[config.mk]
export PLATFORM = asap7
export DESIGN_NAME = vs_ascii_hex_parser
export DESIGN_NICKNAME = d
export VERILOG_FILES = /design/src/rtl/vs_ascii_hex_parser.sv
export SDC_FILE = /design/constraint.sdc
export NUM_CORES = 1
export LEC_CHECK = 0
export BUFFER_PORTS_ARGS = -buffer_cell BUFx2_ASAP7_75t_R
export CAP_MARGIN = 20
export CORE_MARGIN = 2.5
export CORE_UTILIZATION = 50
export CORNER = WC
export DETAILED_ROUTE_END_ITERATION = 8
export GPL_ROUTABILITY_DRIVEN = 0
export PLACE_DENSITY_LB_ADDON = 0.15
export SKIP_CTS_REPAIR_TIMING = 1
export SYNTH_ARGS = -nofsm -noshare
export SYNTH_HDL_FRONTEND = slang
export SYNTH_SLANG_ARGS = --single-unit
export TNS_END_PERCENT = 30
[constraint.sdc]
# times in ps, capacitances in fF
create_clock -name clk_i -period 1110 [get_ports clk_i]
set_clock_uncertainty 15 [all_clocks]
set_input_delay 55.5 -clock clk_i [delete_from_list [all_inputs] [get_ports clk_i]]
set_output_delay 55.5 -clock clk_i [all_outputs]
set_load 2 [all_outputs]
[src/rtl/vs_ascii_hex_parser.sv]
// ASCII hex-number parser: accumulates hex digits MSB-first from a UART byte stream
// and publishes the value when the terminator arrives; backspace removes the last digit.
module vs_ascii_hex_parser #(
    parameter int          DIGITS = 4,
    parameter logic [7:0]  TERM   = 8'h0D,
    parameter logic [7:0]  BKSP   = 8'h08,
    localparam int         W      = 4 * DIGITS,
    localparam int         CW     = $clog2(DIGITS + 1)
) (
    input  logic          clk_i,
    input  logic          rst_i,
    input  logic [7:0]    rx_data_i,
    input  logic          rx_valid_i,
    output logic [W-1:0]  value_o,
    output logic          value_valid_o,
    output logic [CW-1:0] digit_count_o,
    output logic          err_o,
    output logic          busy_o,
    output logic [1:0]    state_dbg_o
);

    // Handshake: rx_valid_i is a one-cycle strobe qualifying rx_data_i; there is no
    // ready, so every strobed byte is consumed on the cycle it is presented.
    typedef enum logic [1:0] {
        IDLE    = 2'd0,
        ACCUM   = 2'd1,
        DISCARD = 2'd2
    } state_t;

    state_t        state_q, state_d;
    logic [W-1:0]  acc_q, acc_d;
    logic [CW-1:0] cnt_q, cnt_d;
    logic [W-1:0]  value_q, value_d;
    logic [CW-1:0] count_q, count_d;
    logic          vv_q, vv_d;
    logic          err_q, err_d;
    logic          busy_q, busy_d;

    logic          is_hex;
    logic [3:0]    nib;

    always_comb begin
        is_hex = 1'b0;
        nib    = 4'd0;
        if (rx_data_i >= 8'h30 && rx_data_i <= 8'h39) begin
            is_hex = 1'b1;
            nib    = rx_data_i[3:0];
        end else if ((rx_data_i >= 8'h41 && rx_data_i <= 8'h46) ||
                     (rx_data_i >= 8'h61 && rx_data_i <= 8'h66)) begin
            // 'A'/'a' have low nibble 1, so adding 9 maps A..F onto 10..15.
            is_hex = 1'b1;
            nib    = rx_data_i[3:0] + 4'd9;
        end
    end

    always_comb begin
        state_d = state_q;
        acc_d   = acc_q;
        cnt_d   = cnt_q;
        value_d = value_q;
        count_d = count_q;
        vv_d    = 1'b0;
        err_d   = 1'b0;
        if (rx_valid_i) begin
            case (state_q)
                IDLE: begin
                    if (is_hex) begin
                        acc_d   = (acc_q << 4) | W'(nib);
                        cnt_d   = cnt_q + 1'b1;
                        state_d = ACCUM;
                    end else if (rx_data_i != TERM && rx_data_i != BKSP) begin
                        err_d   = 1'b1;
                        state_d = DISCARD;
                    end
                end
                ACCUM: begin
                    if (is_hex) begin
                        if (cnt_q == CW'(DIGITS)) begin
                            err_d   = 1'b1;
                            state_d = DISCARD;
                        end else begin
                            acc_d = (acc_q << 4) | W'(nib);
                            cnt_d = cnt_q + 1'b1;
                        end
                    end else if (rx_data_i == BKSP) begin
                        acc_d = acc_q >> 4;
                        cnt_d = cnt_q - 1'b1;
                        if (cnt_q == CW'(1)) begin
                            state_d = IDLE;
                        end
                    end else if (rx_data_i == TERM) begin
                        value_d = acc_q;
                        count_d = cnt_q;
                        vv_d    = 1'b1;
                        acc_d   = '0;
                        cnt_d   = '0;
                        state_d = IDLE;
                    end else begin
                        err_d   = 1'b1;
                        state_d = DISCARD;
                    end
                end
                DISCARD: begin
                    if (rx_data_i == TERM) begin
                        acc_d   = '0;
                        cnt_d   = '0;
                        state_d = IDLE;
                    end
                end
                default: state_d = IDLE;
            endcase
        end
        busy_d = (state_d != IDLE);
    end

    always_ff @(posedge clk_i) begin
        if (rst_i) begin
            state_q <= IDLE;
            acc_q   <= '0;
            cnt_q   <= '0;
            value_q <= '0;
            count_q <= '0;
            vv_q    <= 1'b0;
            err_q   <= 1'b0;
            busy_q  <= 1'b0;
        end else begin
            state_q <= state_d;
            acc_q   <= acc_d;
            cnt_q   <= cnt_d;
            value_q <= value_d;
            count_q <= count_d;
            vv_q    <= vv_d;
            err_q   <= err_d;
            busy_q  <= busy_d;
        end
    end

    assign value_o       = value_q;
    assign value_valid_o = vv_q;
    assign digit_count_o = count_q;
    assign err_o         = err_q;
    assign busy_o        = busy_q;
    assign state_dbg_o   = state_q;

endmodule
==> impl_results.md, run 1 <==
- Synth warn: 1
- R2R setup slack: 558 ps
- Fin crit period: 552 ps
- CP Capture Type: flop
- Adder-Cell Fraction of Synth Area: 0%
- Total track usage: 4.03%
- Max VDD drop: 630 uV
- Cell Count Post-Placement: 337
- Setup violators final: 0
- I/O pin cnt: 35
- P per Cell Area: 1940 mW/mm^2
- Final ANT Viol Nets: 0
- Slew Limit Fails: 0
- Total die area: 177 sq um
- Worst-path fanout max: 29
- Largest net degree at the start of global routing: 35
- Xor/xnor share of the synthesized area: 0.465%
- Routed WL per cell: 1.76 microns
- RSZ-0062 raised after global routing: no
- Fin nets: 295
- Fmax: 1810 MHz
- Synth Instances: 288
- CTS H-tree lvls: 2
- CTS Buf Count: 5
- First-pass GRT wire length: 952 microns
- Die H: 13.3 microns
- Post-synthesis sequential area ratio: 36.3%
- Mapped Area: 34.5 sq um
- Pre-CTS setup slack: 572 ps
- Iteration-0 DRC Markers: 51
- Clock slew at reported path FFs: 60 ps
- CP arrival: 596 ps
- Status: finished clean
- Placed Area: 35.1 sq um
- Core area: 66.9 sq um
- Post-DP HPWL: 460 microns
- Wire length on M2: 261 microns
- DRC: 0
- Req. time, crit path: 1154 ps
- Final TNS setup: 0 ps
- CTS tree: done
- Final Instance Area: 36.2 sq um
- Number of diodes: 0
- Number of global-route vias before repair: 2011
- DR vias: 2264
- Later-pin clock latency in the skew report: 81 ps
- Final Hold Vio Count: 0
- Main combinational cell family by area after synthesis: compound AO/OA/AOI/OAI gates
- Simple-gate portion of the synthesized area: 21.8%
- Via density: 6.56
- Final Cycle Share: 49.7%
- Site Rows: 30
- Hold Slack: 13.0 ps
- Area growth syn-to-layout: 4.99%
- Layout cell share with drive strength beyond 1: 29.1%
- Port Buffers: 34
- Max_cap viols: 0
- M3 WL post-DR: 269 microns
- Final WL: 606 microns
- Root Driver: BUFx2
- Compound-gate portion of the synthesized area: 24.9%
- Final Instance Count excl. Fillers: 345
- Final setup margin: 558 ps
- Worst hold path type: in2reg
- Slew at the pin with the worst max-slew slack: 176 ps
- # clock sinks: 43
- Yosys cell types: 33
- Initial core utilization: 51.5%
- Global route overflow: 0
- Post-Syn Area per Cell: 0.120 sq um
- Number of buffers on the longest clock path: 2
- Die X: 13.3 microns
- Routed wl M4: 51 microns
- Synth Register Bits: 43
- Crit Path Class: reg2reg
- Drt first pass iters: 2
- Worst setup SP type: flop
- Top routing layer in use: M5
- Syn nets: 299
- Leak: 448 nW
- Max-Slew Margin vs Limit: 45.0%
power by group:
| part | switching (mW) | leakage [nW] | internal [mW] |
|---|---|---|---|
| clock network | 0.0117 | 19.8 | 0.0143 |
| registers | 0.000560 | 109 | 0.0363 |
| logic | 0.00403 | 319 | 0.00272 |
| total | 0.0163 | 448 | 0.0534 |
layout make-up:
| type | count | area (sq um) |
|---|---|---|
| clock buffer | 8 | 1.08 |
| sequential | 43 | 12.5 |
| multi-input combinational | 153 | 16.2 |
| tap | 60 | 1.75 |
| inverter | 45 | 1.98 |
| timing repair buffer | 36 | 2.62 |
| fill | 385 | 30.7 |
path summary, 6_finish.rpt:
check,end,startpoint,depth (start not counted)
worst min-delay path,state_dbg_o[1],rx_valid_i,3
worst max register to register,digit_count_o[1],state_dbg_o[1],4
worst min register to register,acc_q[5],acc_q[1],2
worst max-delay path,digit_count_o[1],state_dbg_o[1],4
synth_stat cells:
master	count	area, sq um
OR3x2	1	0.102
NAND2x2	1	0.146
AO21x1	10	0.875
AOI221x1	1	0.204
OA211x2	21	2.45
OR2x2	5	0.437
AND4x1	2	0.204
INVx1	44	1.92
NAND2x1	26	2.27
BUFx2	42	3.06
AO221x1	3	0.437
OR4x1	3	0.306
OR5x1	1	0.117
BUFx6f	4	0.583
AO32x1	10	1.17
OR3x1	9	0.787
AOI211x1	1	0.175
AND3x1	11	0.962
BUFx3	1	0.0875
DFFHQNx1	43	12.5
AND2x2	4	0.350
XNOR2x2	1	0.160
AND5x1	1	0.117
NAND3x1	1	0.160
OA221x2	1	0.233
NOR2x1	14	1.22
OAI21x1	4	0.467
NOR3x1	2	0.321
AO22x1	10	1.31
INVx2	1	0.0583
OA21x2	4	0.408
OAI22x1	5	0.729
AOI21x1	1	0.117
stage by stage:
stage / power [mW] / utilization [%]
6_report: 0.0701 / 54.1
5_1_grt: 0.0718 / 54.1
4_1_cts: 0.0704 / 54.1
3_5_place_dp: 0.0456 / 52.5
3_3_place_gp: 0.0456 / 52.5
2_1_floorplan: 0.0450 / -
layout by cell type (no fill, tap or decap), types with 2 or more instances in the layout:
cell,n
AND2x2,4
NAND2x1,26
AO221x1,3
NOR3x1,2
AND3x1,11
OR3x1,9
AO22x1,10
OR2x2,5
NOR2x1,14
AND4x1,2
DFFHQNx1,43
AO32x1,10
OA21x2,4
OAI21x1,4
OA211x2,21
OAI22x1,5
AO21x1,10
OR4x1,3
INVx1,44
BUFx2,42
worst max-delay path, stage by stage (launching register included):
cell      delay (ps)
DFFHQNx1         147
AND3x1            69
AND3x1            96
BUFx2            124
OA211x2           70
routing by layer:
| metal | GRT usage, % | vias up |
|---|---|---|
| M7 | 0 | - |
| M6 | 0 | 0 |
| M5 | 1.49 | 0 |
| M4 | 1.35 | 21 |
| M3 | 7.39 | 117 |
| M2 | 9.39 | 1185 |
| M1 | - | 941 |
logic make-up (layout without fill, tap and decap cells):
| kind of cell | after synthesis | count (layout) |
|---|---|---|
| xor+xnor | 1 | 1 |
| simple gates | 81 | 81 |
| buf+inv | 92 | 89 |
| flops | 43 | 43 |
| compound gates | 71 | 71 |
sequential cells by signal, summed over array words and instances, names as in the netlist:
signal	flops
state_dbg_o	2
err_o	1
value_o	16
value_valid_o	1
digit_count_o	3
busy_o	1
acc_q	16
cnt_q	3
(Power assumes the default switching activity.)
==> run 2: changes to the inputs <==
clock period = 540 ps   (was 1110 ps; I/O delays follow)
==> run 2 against run 1 <==
First-iteration DRC count up 2.0%. Die area unchanged. Via count down 2.2%. Hold slack worse by 7.9 ps. Wire length up 0.99%. Largest power group unchanged.
==> impl_results.md, run 2 (same netlist as run 1, synthesis figures left out) <==
- Number of global-route vias before repair: 1959 (was 2011)
- Core area: 66.9 sq um (unchanged)
- Fin nets: 299 (was 295)
- Hold Path End: state_dbg_o[1] (unchanged)
- First-pass GRT wire length: 975 microns (was 952 microns)
- # clock sinks: 43 (unchanged)
- Drt first pass iters: 4 (was 2)
- Most common cell after layout, fill and taps aside: BUFx2 (was INVx1)
- Total die area: 177 sq um (unchanged)
- Number of diodes: 0 (unchanged)
- Max VDD drop: 1180 uV (was 630 uV)
- Final Cycle Share: 84.7% (was 49.7%)
- Post-DP HPWL: 468 microns (was 460 microns)
- Crit-path cells: NAND2x1 > NOR2x1 > AO221x1 > OR2x2 > OAI21x1 > AO21x1 (was AND3x1 > AND3x1 > BUFx2 > OA211x2)
- Slowest-stage cell, CP: DFFHQNx1 (unchanged)
- Routed WL per cell: 1.75 microns (was 1.76 microns)
- R2R setup slack: 83 ps (was 558 ps)
- Critical Path Max Stage Delay: 127 ps (was 147 ps)
- Root Driver: BUFx2 (unchanged)
- Worst hold path type: in2reg (unchanged)
- CTS Buf Count: 5 (unchanged)
- P per Cell Area: 3940 mW/mm^2 (was 1940 mW/mm^2)
- Pre-CTS setup slack: 93.6 ps (was 572 ps)
- Site Rows: 30 (unchanged)
- DR vias: 2215 (was 2264)
- Final Instance Count excl. Fillers: 349 (was 345)
- I/O pin cnt: 35 (unchanged)
- CTS tree: done (unchanged)
- CP Capture Type: flop (unchanged)
- Leading cell types in the layout, fill and taps excluded: BUFx2, INVx1, DFFHQNx1 (was INVx1, DFFHQNx1, BUFx2)
- Via density: 6.35 (was 6.56)
- Die H: 13.3 microns (unchanged)
- Bufs and invs on worst path: 0 (was 1)
- Placed Area: 35.3 sq um (was 35.1 sq um)
- Iteration-0 DRC Markers: 52 (was 51)
- Req. time, crit path: 586 ps (was 1154 ps)
- Hold path cells: 4 (was 3)
- Clock slew at reported path FFs: 59 ps (was 60 ps)
- Final Instance Area: 36.5 sq um (was 36.2 sq um)
- Final TNS setup: 0 ps (unchanged)
- Max_cap viols: 0 (unchanged)
- CP arrival: 504 ps (was 596 ps)
- Slew at the pin with the worst max-slew slack: 140 ps (was 176 ps)
- Leak: 454 nW (was 448 nW)
- Number of buffers on the longest clock path: 2 (unchanged)
- Total track usage: 4.11% (was 4.03%)
- Cell Count Post-Placement: 339 (was 337)
- Cell family with most CP delay: simple AND/OR/NAND/NOR gates (unchanged)
- Final Hold Vio Count: 0 (unchanged)
- Die X: 13.3 microns (unchanged)
- Fin crit period: 457 ps (was 552 ps)
- Status: finished clean (unchanged)
- Max-Slew Margin vs Limit: 56.4% (was 45.0%)
- Worst reg2reg startpoint: cnt_q[0] (was state_dbg_o[1])
- Final WL: 612 microns (was 606 microns)
- Setup violators final: 0 (unchanged)
- Finished Core Util: 54.6% (was 54.1%)
- RSZ-0062 raised after global routing: no (unchanged)
- Slew Limit Fails: 0 (unchanged)
- Later-pin clock latency in the skew report: 82 ps (was 81 ps)
- Layout cell share with drive strength beyond 1: 30.1% (was 29.1%)
- Global route overflow: 0 (unchanged)
- Final ANT Viol Nets: 0 (unchanged)
- CTS H-tree lvls: 2 (unchanged)
- DRC: 0 (unchanged)
- Largest net degree at the start of global routing: 34 (was 35)
- Worst setup SP type: flop (unchanged)
- Fmax: 2190 MHz (was 1810 MHz)
- Port Buffers: 34 (unchanged)
- Reg2Reg Depth: 6 (was 4)
- Final setup margin: 82.8 ps (was 558 ps)
- Initial core utilization: 51.5% (unchanged)
- Hold_sp: rx_valid_i (unchanged)
- Worst-path fanout max: 7 (was 29)
- Crit Path Class: reg2reg (unchanged)
- Area growth syn-to-layout: 5.88% (was 4.99%)
- R2r endpoint: acc_q[6] (was digit_count_o[1])
## run 2: changes by cell type in the layout (fill, tap and decap cells not counted), sizes merged
cell,before,now
BUF,44,48
## run 2: report_power, final
part | switching [mW] | internal (mW) | total, mW | leakage (nW)
Sequential | 0.00114 | 0.0747 | 0.0759 | 109
Combinational | 0.00835 | 0.00581 | 0.0145 | 325
Clock | 0.0240 | 0.0294 | 0.0534 | 19.8
Total | 0.0335 | 0.110 | 0.144 | 454
## run 2: per-layer routing
metal | global-route usage [%] | up-vias | wire [microns]
M7 | 0 | - | 0
M5 | 1.36 | 0 | 18
M2 | 9.67 | 1141 | 260
M4 | 1.66 | 20 | 59
M6 | 0 | 0 | 0
M3 | 7.36 | 105 | 274
M1 | - | 949 | -
## run 2: layout make-up
class                           instances  area [sq um]
Clock buffer                            8          1.08
Fill cell                             358          30.4
Inverter                               45          1.98
Multi-Input combinational cell        153          16.2
Sequential cell                        43          12.5
Tap cell                               60          1.75
Timing Repair Buffer                   40          2.93
## run 2: how the worst max path moves through the flow
stage	start	endpoint	cells past startpoint	slack, ps
global placement	cnt_q[0]	acc_q[6]	6	93
floorplan	state_dbg_o[0]	digit_count_o[0]	7	78
CTS	cnt_q[0]	acc_q[4]	6	84
finish	cnt_q[0]	acc_q[6]	6	83
detailed placement	cnt_q[0]	acc_q[6]	6	94
global route	cnt_q[0]	acc_q[4]	6	72
## run 2: per-stage QoR
step           hold slack [ps]  power, mW
5_1_grt                   6.82      0.147
4_1_cts                  -18.5      0.144
6_report                  5.19      0.144
3_5_place_dp              81.6     0.0934
2_1_floorplan             73.1     0.0919
3_3_place_gp              80.1     0.0934
## run 2: worst reg2reg max path, delay by kind of cell, from the launching register on
kind | cells | stage delay [ps]
AO/OA/AOI/OAI | 3 | 138
flip-flops | 1 | 127
AND/OR/NAND/NOR | 3 | 159
==> run 3: changes to the inputs <==
ABC_AREA = 1   (was not set)
clock period = 383 ps   (was 540 ps; I/O delays follow)
==> run 3 against run 2 <==
The run now ends with negative setup slack unresolved. Core utilization rose by 9.8 points. Critical path depth rose by 3. Flip-flop and latch count did not move. First-iteration DRC count rose by 23%. Count of clock-buffer cells in the layout fell by 2. Critical endpoint is now acc_q[7]. Largest cell class unchanged. Largest power group unchanged.
==> impl_results.md, run 3 <==
- Final Instance Area: 47.1 sq um (was 36.5 sq um)
- Top post-synthesis cells by area: DFFHQNx1, NAND2x1, AOI21x1, OAI21x1, INVx1 (was DFFHQNx1, BUFx2, OA211x2, NAND2x1, INVx1)
- Synth Instances: 336 (was 288)
- Largest net degree at the start of global routing: 19 (was 34)
- Final Cycle Share: 105% (was 84.7%)
- Clock slew at reported path FFs: 67 ps (was 59 ps)
- Synth Flop Type: DFFHQNx1 (unchanged)
- CTS Buf Count: 5 (unchanged)
- M3 WL post-DR: 320 microns (was 274 microns)
- DRC: 0 (unchanged)
- Via density: 5.85 (was 6.35)
- Global route overflow: 0 (unchanged)
- Later-pin clock latency in the skew report: 84 ps (was 82 ps)
- Final Hold Vio Count: 0 (unchanged)
- Drt first pass iters: 4 (unchanged)
- Max VDD drop: 1480 uV (was 1180 uV)
- # clock sinks: 43 (unchanged)
- Status: finished with violations (was finished clean)
- Fmax: 2490 MHz (was 2190 MHz)
- Final setup margin: -18.1 ps (was 82.8 ps)
- Most common cell after layout, fill and taps aside: BUFx2 (unchanged)
- Worst-path fanout max: 7 (unchanged)
- Failing checks: negative setup slack
- Layout cell share with drive strength beyond 1: 40.2% (was 30.1%)
- First-pass GRT wire length: 1160 microns (was 975 microns)
- Worst hold path type: in2reg (unchanged)
- Top-count cell post-synth: INVx1 (unchanged)
- Syn nets: 347 (was 299)
- Synth Register Bits: 43 (unchanged)
- CP arrival: 447 ps (was 504 ps)
- Routed wl M4: 50 microns (was 59 microns)
- Number of diodes: 0 (unchanged)
- Max-Slew Margin vs Limit: 45.1% (was 56.4%)
- Crit Path Class: reg2reg (unchanged)
- Slew Limit Fails: 0 (unchanged)
- Worst setup SP type: flop (unchanged)
- Root Driver: BUFx2 (unchanged)
- Pre-CTS setup slack: -20.1 ps (was 93.6 ps)
- Leading cell types in the layout, fill and taps excluded: BUFx2, INVx1, DFFHQNx1 (unchanged)
- Post-synthesis sequential area ratio: 32.1% (was 36.3%)
- Number of buffers on the longest clock path: 2 (unchanged)
- Leak: 642 nW (was 454 nW)
- Synth top area share: 32.1% (was 36.3%)
- Hold_sp: rx_valid_i (unchanged)
- Core area: 73.2 sq um (was 66.9 sq um)
- Async set-reset flop share out of synthesis: 0% (unchanged)
- Site Rows: 31 (was 30)
- Placed Area: 44.9 sq um (was 35.3 sq um)
- Crit-path cells: BUFx6f > INVx5 > NOR2x2 > BUFx3 > AOI21x1 > NAND2x2 > BUFx6f > NAND2x1 > AOI21x1 (was NAND2x1 > NOR2x1 > AO221x1 > OR2x2 > OAI21x1 > AO21x1)
- Commonest cells in the netlist: INVx1, NAND2x1, DFFHQNx1, BUFx2 (was INVx1, DFFHQNx1, BUFx2, NAND2x1, OA211x2)
- Top routing layer in use: M5 (unchanged)
- Number of global-route vias before repair: 2445 (was 1959)
- CTS H-tree lvls: 2 (unchanged)
- Wire length on M2: 320 microns (was 260 microns)
- Die H: 13.8 microns (was 13.3 microns)
- Routed WL per cell: 1.53 microns (was 1.75 microns)
- Port Buffers: 34 (unchanged)
- CP Launch Point: state_dbg_o[1] (was cnt_q[0])
- Fin nets: 413 (was 299)
- DR vias: 2718 (was 2215)
- P per Cell Area: 4320 mW/mm^2 (was 3940 mW/mm^2)
- Cell taking the most area after synthesis: DFFHQNx1 (unchanged)
- Yosys cell types: 29 (was 33)
- Slew at the pin with the worst max-slew slack: 176 ps (was 140 ps)
- I/O pin cnt: 35 (unchanged)
- Fin crit period: 401 ps (was 457 ps)
- Synth warn: 1 (unchanged)
- Req. time, crit path: 429 ps (was 586 ps)
- RSZ-0062 raised after global routing: yes (was no)
- Area growth syn-to-layout: 20.8% (was 5.88%)
- Post-DP HPWL: 586 microns (was 468 microns)
- CTS tree: done (unchanged)
- Setup violators final: 19 (was 0)
- Slowest-stage cell, CP: DFFHQNx1 (unchanged)
- Die X: 13.8 microns (was 13.3 microns)
- Worst reg2reg startpoint: state_dbg_o[1] (was cnt_q[0])
- Critical Path Max Stage Delay: 108 ps (was 127 ps)
- CP Capture Type: flop (unchanged)
- Total die area: 191 sq um (was 177 sq um)
- Mapped Area: 39.0 sq um (was 34.5 sq um)
- Final WL: 711 microns (was 612 microns)
- Total track usage: 4.52% (was 4.11%)
- Iteration-0 DRC Markers: 64 (was 52)
- Initial core utilization: 53.3% (was 51.5%)
- Max_cap viols: 0 (unchanged)
- Final ANT Viol Nets: 0 (unchanged)
- Post-Syn Area per Cell: 0.116 sq um (was 0.120 sq um)
run 3: cell types whose count changed in the layout (fill, tap and decap cells not counted), sizes merged, moves of 7 or more:
cell / change
BUF: +53
NAND2: +25
AOI21: +22
INV: +19
OAI21: +19
NOR2: +11
AO32: -9
AO22: -7
run 3: cell type report:
type                            instances  area [sq um]
Clock inverter                          2         0.190
Timing Repair Buffer                   95          7.95
Sequential cell                        43          12.5
Tap cell                               62          1.81
Multi-Input combinational cell        195          21.3
Inverter                               62          2.92
Clock buffer                            6         0.481
Fill cell                             427          26.1
run 3: worst paths after layout:
| check | end | slack [ps] | cells after the start |
|---|---|---|---|
| setup / recovery | acc_q[7] | -18 | 9 |
| hold / removal | state_dbg_o[1] | 7 | 5 |
| setup reg to reg | acc_q[7] | -18 | 9 |
| hold reg to reg | acc_q[14] | 95 | 3 |
run 3: cells by family (layout without fill, tap and decap cells):
family,count (synthesis),after routing,synth area share [%]
and+or+nand+nor,113,113,27.8
buffers and inverters,98,165,15.2
AOI/OAI and AO/OA,77,77,22.8
DFF,43,43,32.1
xor gates and xnor gates,5,5,2.06
run 3: worst max-delay path: cells and delay by family (launching register included):
kind                   cells  cell delay [ps]
and+or+nand+nor            3               76
DFF                        1              108
AOI/OAI and AO/OA          2               44
buffers and inverters      4              130
run 3: routing by layer:
metal,up-vias,global-route usage (%)
M1,1170,-
M2,1410,10.8
M3,113,8.43
M4,25,1.74
M5,0,0.978
M6,0,0
M7,-,0
run 3: report_power, final:
| group | switching (mW) | total, mW | internal (mW) |
|---|---|---|---|
| sequential | 0.00100 | 0.107 | 0.106 |
| clock | 0.0361 | 0.0530 | 0.0169 |
| combinational | 0.0250 | 0.0441 | 0.0185 |
| total | 0.0622 | 0.204 | 0.141 |
run 3: stage by stage:
| stage | std cells | total power, mW | util, % | TNS, ps | hold WS (ps) |
|---|---|---|---|---|---|
| global placement | 444 | 0.151 | 61.4 | -261 | 53.1 |
| global route | 465 | 0.211 | 64.4 | -394 | 1.59 |
| detailed placement | 444 | 0.152 | 61.4 | -365 | 51.4 |
| floorplan | 336 | 0.141 | - | -256 | 9.46 |
| finish | 465 | 0.204 | 64.4 | -192 | 6.89 |
| CTS | 452 | 0.201 | 62.3 | -385 | -48.9 |
